<file path="src/rtl/legv8_cw_sequencer.sv">
// ---------------------------------------------------------------------------
// legv8_cw_sequencer
//
// Purpose:
//   This is a program store of control words for the LEGv8 datapath. Each
//   entry holds a control word, a constant and two flags:
//     - last: the entry ends the program.
//     - wait: a stall may hold the entry.
//   While the sequencer is in IDLE, the control/test logic loads entries and
//   then issues start. The sequencer then issues one entry per clock, starting
//   at entry 0. It captures the datapath status flags in a one-cycle DONE state
//   when the program ends.
//
// Ports:
//   clock         rising-edge clock
//   reset         asynchronous active-high reset (the store is not reset)
//   load_en       write one program entry (accepted only in IDLE, and only
//                 when start is low)
//   load_addr     index of the entry to write
//   load_cw       control word for the entry
//   load_const    constant for the entry
//   load_last     entry ends the program
//   load_wait     stall may hold the entry
//   start         begin at entry 0 (accepted only in IDLE)
//   stall         memory not ready; holds an entry that has wait set
//   abort         return to IDLE at once, with no done pulse
//   status        datapath status flags
//   ControlWord   registered control word (0 = NOP when not running)
//   constant      registered constant
//   pc            index of the entry now on ControlWord
//   busy          high while running
//   done          one-cycle pulse at program completion
//   final_status  status captured at the completion edge
// ---------------------------------------------------------------------------
module legv8_cw_sequencer #(
  parameter int CW_WIDTH    = 32,
  parameter int CONST_WIDTH = 64,
  parameter int DEPTH       = 16,
  parameter int PC_W        = $clog2(DEPTH)
) (
  input  logic                   clock,
  input  logic                   reset,
  input  logic                   load_en,
  input  logic [PC_W-1:0]        load_addr,
  input  logic [CW_WIDTH-1:0]    load_cw,
  input  logic [CONST_WIDTH-1:0] load_const,
  input  logic                   load_last,
  input  logic                   load_wait,
  input  logic                   start,
  input  logic                   stall,
  input  logic                   abort,
  input  logic [3:0]             status,
  output logic [CW_WIDTH-1:0]    ControlWord,
  output logic [CONST_WIDTH-1:0] constant,
  output logic [PC_W-1:0]        pc,
  output logic                   busy,
  output logic                   done,
  output logic [3:0]             final_status
);

  typedef enum logic [1:0] {
    S_IDLE = 2'd0,
    S_RUN  = 2'd1,
    S_DONE = 2'd2
  } state_t;

  localparam logic [PC_W-1:0] PC_FIRST = '0;
  localparam logic [PC_W-1:0] PC_LAST  = PC_W'(DEPTH - 1);

  // Program store: no reset, so its contents survive a reset of the sequencer.
  logic [CW_WIDTH-1:0]    cw_mem    [DEPTH];
  logic [CONST_WIDTH-1:0] const_mem [DEPTH];
  logic                   last_mem  [DEPTH];
  logic                   wait_mem  [DEPTH];

  state_t                 state_q, state_d;
  logic [CW_WIDTH-1:0]    cw_q, cw_d;
  logic [CONST_WIDTH-1:0] const_q, const_d;
  logic [PC_W-1:0]        pc_q, pc_d;
  logic                   busy_q, busy_d;
  logic                   done_q, done_d;
  logic [3:0]             fstat_q, fstat_d;

  logic                   mem_we;
  logic [PC_W-1:0]        pc_next;
  logic                   cur_last;
  logic                   cur_wait;

  assign pc_next  = pc_q + PC_W'(1);
  assign cur_last = last_mem[pc_q];
  assign cur_wait = wait_mem[pc_q];

  // The write port is written by the control process, so an ignored load
  // (in RUN or DONE, or a load that loses to start) never touches the store.
  always_ff @(posedge clock) begin
    if (mem_we) begin
      cw_mem[load_addr]    <= load_cw;
      const_mem[load_addr] <= load_const;
      last_mem[load_addr]  <= load_last;
      wait_mem[load_addr]  <= load_wait;
    end
  end

  // State register and output registers.
  always_ff @(posedge clock or posedge reset) begin
    if (reset) begin
      state_q <= S_IDLE;
      cw_q    <= '0;
      const_q <= '0;
      pc_q    <= '0;
      busy_q  <= 1'b0;
      done_q  <= 1'b0;
      fstat_q <= '0;
    end else begin
      state_q <= state_d;
      cw_q    <= cw_d;
      const_q <= const_d;
      pc_q    <= pc_d;
      busy_q  <= busy_d;
      done_q  <= done_d;
      fstat_q <= fstat_d;
    end
  end

  // Next-state and next-output logic.
  always_comb begin
    state_d = state_q;
    cw_d    = cw_q;
    const_d = const_q;
    pc_d    = pc_q;
    busy_d  = busy_q;
    done_d  = 1'b0;
    fstat_d = fstat_q;
    mem_we  = 1'b0;

    case (state_q)
      S_IDLE: begin
        cw_d    = '0;
        const_d = '0;
        pc_d    = '0;
        busy_d  = 1'b0;
        if (start) begin
          // start beats a simultaneous load; entry 0 goes out right away.
          state_d = S_RUN;
          busy_d  = 1'b1;
          cw_d    = cw_mem[PC_FIRST];
          const_d = const_mem[PC_FIRST];
        end else if (load_en) begin
          mem_we = 1'b1;
        end
      end

      S_RUN: begin
        if (abort) begin
          state_d = S_IDLE;
          cw_d    = '0;
          const_d = '0;
          pc_d    = '0;
          busy_d  = 1'b0;
        end else if (cur_wait && stall) begin
          // Hold: pc, ControlWord and constant keep their values.
          state_d = S_RUN;
        end else if (cur_last || (pc_q == PC_LAST)) begin
          // Running off the end of the store also terminates the program;
          // pc never wraps to 0.
          state_d = S_DONE;
          cw_d    = '0;
          const_d = '0;
          pc_d    = '0;
          busy_d  = 1'b0;
          done_d  = 1'b1;
          fstat_d = status;
        end else begin
          pc_d    = pc_next;
          cw_d    = cw_mem[pc_next];
          const_d = const_mem[pc_next];
        end
      end

      S_DONE: begin
        // One cycle only; start arriving here is ignored.
        state_d = S_IDLE;
        cw_d    = '0;
        const_d = '0;
        pc_d    = '0;
        busy_d  = 1'b0;
      end

      default: begin
        state_d = S_IDLE;
        cw_d    = '0;
        const_d = '0;
        pc_d    = '0;
        busy_d  = 1'b0;
      end
    endcase
  end

  assign ControlWord  = cw_q;
  assign constant     = const_q;
  assign pc           = pc_q;
  assign busy         = busy_q;
  assign done         = done_q;
  assign final_status = fstat_q;

endmodule

</file>
<file path="config.mk">
export PLATFORM = ihp-sg13g2
export DESIGN_NAME = legv8_cw_sequencer
export DESIGN_NICKNAME = d
export VERILOG_FILES = /design/src/rtl/legv8_cw_sequencer.sv
export SDC_FILE = /design/constraint.sdc
export NUM_CORES = 2
export LEC_CHECK = 0
export BUFFER_PORTS_ARGS = -buffer_cell sg13g2_buf_2
export CAP_MARGIN = 30
export CORE_MARGIN = 24
export CORE_UTILIZATION = 55
export CTS_CLUSTER_SIZE = 5
export DETAILED_ROUTE_END_ITERATION = 12
export HOLD_SLACK_MARGIN = 0.12
export PLACE_DENSITY = 0.75
export SLEW_MARGIN = 40
export SYNTH_ARGS = -nofsm -noshare
export SYNTH_HDL_FRONTEND = slang
export SYNTH_SLANG_ARGS = --single-unit
</file>
<file path="constraint.sdc">
create_clock -name clock -period 2.3 [get_ports clock]
set_input_delay 0.345 -clock clock [delete_from_list [all_inputs] [get_ports clock]]
set_output_delay 0.345 -clock clock [all_outputs]
set_load 0.01 [all_outputs]
</file>
==> results.md <==
* Core area at around 260000 µm²
* Worst-margin pin slew at 0.480 ns
* Iteration count of the initial detailed-routing pass at 4
* Largest net degree at the start of global routing at 17
* Critical path launch point type: flop
* TritonCTS clock tree: built
* Post-route ant nets at 0
* Status: finished with violations
* Pre-CTS setup slack at between 0.008 and 0.009 ns
* Pins over their fanout limit at 1
* Count of final setup violators at 0
* Reg clk slew, reported paths at roughly 0.020 ns
* Final period util at 0.942
* Max Fclk at approximately 460 MHz
* Tap cells at 0
* First-pass GRT wire length at 400 mm
* Worst setup path end: constant[35]
* Failing checks: max-fanout violations
* Synth warn at 1
* Post-synthesis sequential area ratio at 0.576
* Largest area contributor in the netlist: dfrbpq_1
* DRT Wirelength at 269 mm
* Synth area leaders: dfrbpq_1, mux2_1, mux4_1
* Flops & latches, synth at 1675
* Worst Slack Setup Final at 0.132 ns
* Worst Setup SP: pc[1]
* Post-synth top area share at 0.576
* Routed vias at roughly 45000
* Final setup TNS at 0 ns
* Worst Hold Slack at roughly 0.26 ns
* Number of library cell types mapped by synthesis at 35
* Share of post-route cells with drive strength above 1 at 0.131
* Mapped Area at about 140000 µm²
* Initial DRC Count at approximately 2000
* DP HPWL at 194 mm
* Worst r2r src: pc[1]
* CP Capture Type: flop
* Die footprint at 310000 µm²
* Max cap viols at 0
* Area delta synth->final at 23.7%
* Tmin final at 2.17 ns
* # diodes at 0
* Initial antenna violation count at 3
* # H-tree levels at 6
* Crit path max fanout at 8
* Final layout net count at approximately 7500
* Post-Synthesis Cells at 4815
* Root buffer cell: buf_16
* RSZ-0062 raised after global routing: false
* Grt ovf at 0
* Via/cell ratio at around 6.0
* Die width at between 500 and 600 µm
* FP Rows at ~130
* Final hold violations at 0
* Die height at between 500 and 600 µm
* Drt wl/cell at approximately 36 µm
* Clk sinks at about 1700
* DRC viols at 0
* Clock Tree Buf Depth at 4
* CP Class: flop to flop
* CTS buffer count at between 400 and 500
* Slew Limit Fails at 0
* Lkg Pwr at 6710 nW
* PD cells at 616 nW/µm²
* Hold Path Class: input pin to async pin
* Clock latency on the worst-skew pair at between 0.4 and 0.5 ns
* Port bufs at approximately 220
* Number of global-route vias before repair at approximately 50000
* CP required at between 2 and 3 ns
* Maximum VDD drop at approximately 21 mV
* Final Core Density at 0.684
* R2r setup slk at 0.13 ns
* Synth Area per Inst at roughly 30 µm²
* Overall routing resource usage at 0.110
* GPL Wtd Cong at roughly 0.49
* Reg2Reg Depth at 9
* Slew margin rel. at 0.809
* Starting Density at 0.553
* IO Pins at between 200 and 250
* Clock skew at approximately 0.019 ns
* Reg-to-Reg End: constant[35]
* Arr. time, crit path at approximately 2.5 ns
-- flip-flops by register name, indices dropped and copies added, names as in the netlist --
| signal | flops |
|---|---|
| state_q | 2 |
| last_mem | 15 |
| final_status | 4 |
| const_mem | 1024 |
| constant | 64 |
| pc | 4 |
| ControlWord | 32 |
| cw_mem | 512 |
| wait_mem | 16 |
| done | 1 |
| busy | 1 |
-- cell usage after synthesis --
library cell  number
dfrbpq_1        1675
mux2_1          1602
mux4_1           453
buf_1            214
buf_8            139
nor2_1           120
a21oi_1          104
a22oi_1           98
buf_4             77
inv_1             72
buf_16            65
buf_2             62
o21ai_1           24
a221oi_1          20
nand2_1           14
and2_1            12
nor2_2             9
a21o_1             7
nand2b_1           7
or2_1              5
and3_1             4
nand3_1            4
nand3b_1           4
nand2_2            3
nor2b_1            3
or3_1              3
inv_2              2
nand4_1            2
nor3_1             2
nor3_2             2
nor4_2             2
xnor2_1            2
inv_4              1
or4_1              1
tiehi              1
-- logic make-up (layout without fill, tap and decap cells) --
| family | Yosys count | in the layout | share of synthesized area |
|---|---|---|---|
| multiplexers | 2055 | 2055 | 0.325 |
| flip-flops | 1675 | 1675 | 0.576 |
| buffers and inverters | 632 | 1664 | 0.0693 |
| AO/OA/AOI/OAI | 253 | 253 | 0.0183 |
| AND/OR/NAND/NOR | 197 | 197 | 0.0116 |
| XOR/XNOR | 2 | 2 | 0.000204 |
| other | 1 | 1567 | 0.0000509 |
-- worst max-delay path, stage by stage (launching register included) --
cell	delay (ns)
dfrbpq_1	0.27
buf_2	0.22
buf_2	0.15
buf_2	0.18
buf_2	0.21
buf_1	0.28
mux4_1	0.33
mux4_1	0.22
a22oi_1	0.09
a21oi_1	0.07
-- power by group --
part	switching, mW	internal [mW]	total (mW)
clock	11.2	29.0	40.2
sequential	3.02	50.8	53.8
combinational	5.22	9.28	14.5
total	19.4	89.1	109
-- placed cells by master (no fill, tap or decap), types with 9 or more instances in the layout --
cell / instances
o21ai_1: 24
a22oi_1: 98
nor2_1: 120
dlygate4sd3_1: 100
buf_4: 54
buf_1: 540
and2_1: 12
nand2_1: 14
dfrbpq_1: 1675
a21oi_1: 104
buf_16: 463
inv_1: 71
nor2_2: 9
buf_8: 40
tiehi: 1567
mux4_1: 453
buf_2: 392
a221oi_1: 20
mux2_1: 1602
-- per-stage QoR --
| stage | power, mW | cell area (µm²) | std cells |
|---|---|---|---|
| after floorplan | 64.5 | 154000 | 6381 |
| after global placement | 67.7 | 154000 | 6848 |
| after global routing | 111 | 176000 | 7413 |
| after detailed placement | 68.3 | 154000 | 6848 |
| final | 109 | 176000 | 7413 |
| after CTS | 109 | 176000 | 7409 |
-- per-layer routing --
layer   GRT usage  wire, µm  part of all wire
Metal5          0         0                 0
Metal2      0.271    148000              0.55
Metal3      0.175    117000              0.43
Metal4    0.00193      4330             0.016
-- cell type report --
| cell class | instances | area, µm² |
|---|---|---|
| flip-flops and latches | 1675 | 82100 |
| fillers | 10163 | 81400 |
| multi-input cells | 2507 | 50600 |
| clock buffers | 461 | 20900 |
| tie cells | 1567 | 11400 |
| repair buffers | 1128 | 10900 |
| inverters | 75 | 419 |
-- repair_timing --
action                                  in CTS  in global routing
hold buffers                               100                  0
setup buffers                                0                  4
endpoints found under the hold margin      287                  0
resized for setup                            0                  4
endpoints found under the setup margin       0                 18
-- how the worst min path moves through the flow --
stage,startpoint,end,slack (ns)
after floorplan,cw_mem[15][2],cw_mem[15][2],0.30
after global placement,constant[24],constant[24],0.29
after detailed placement,constant[59],constant[59],0.29
after CTS,reset,constant[40],0.16
after global routing,load_const[2],const_mem[15][2],0.14
final,reset,constant[41],0.26
No activity file was read; power rests on OpenSTA's default activity.
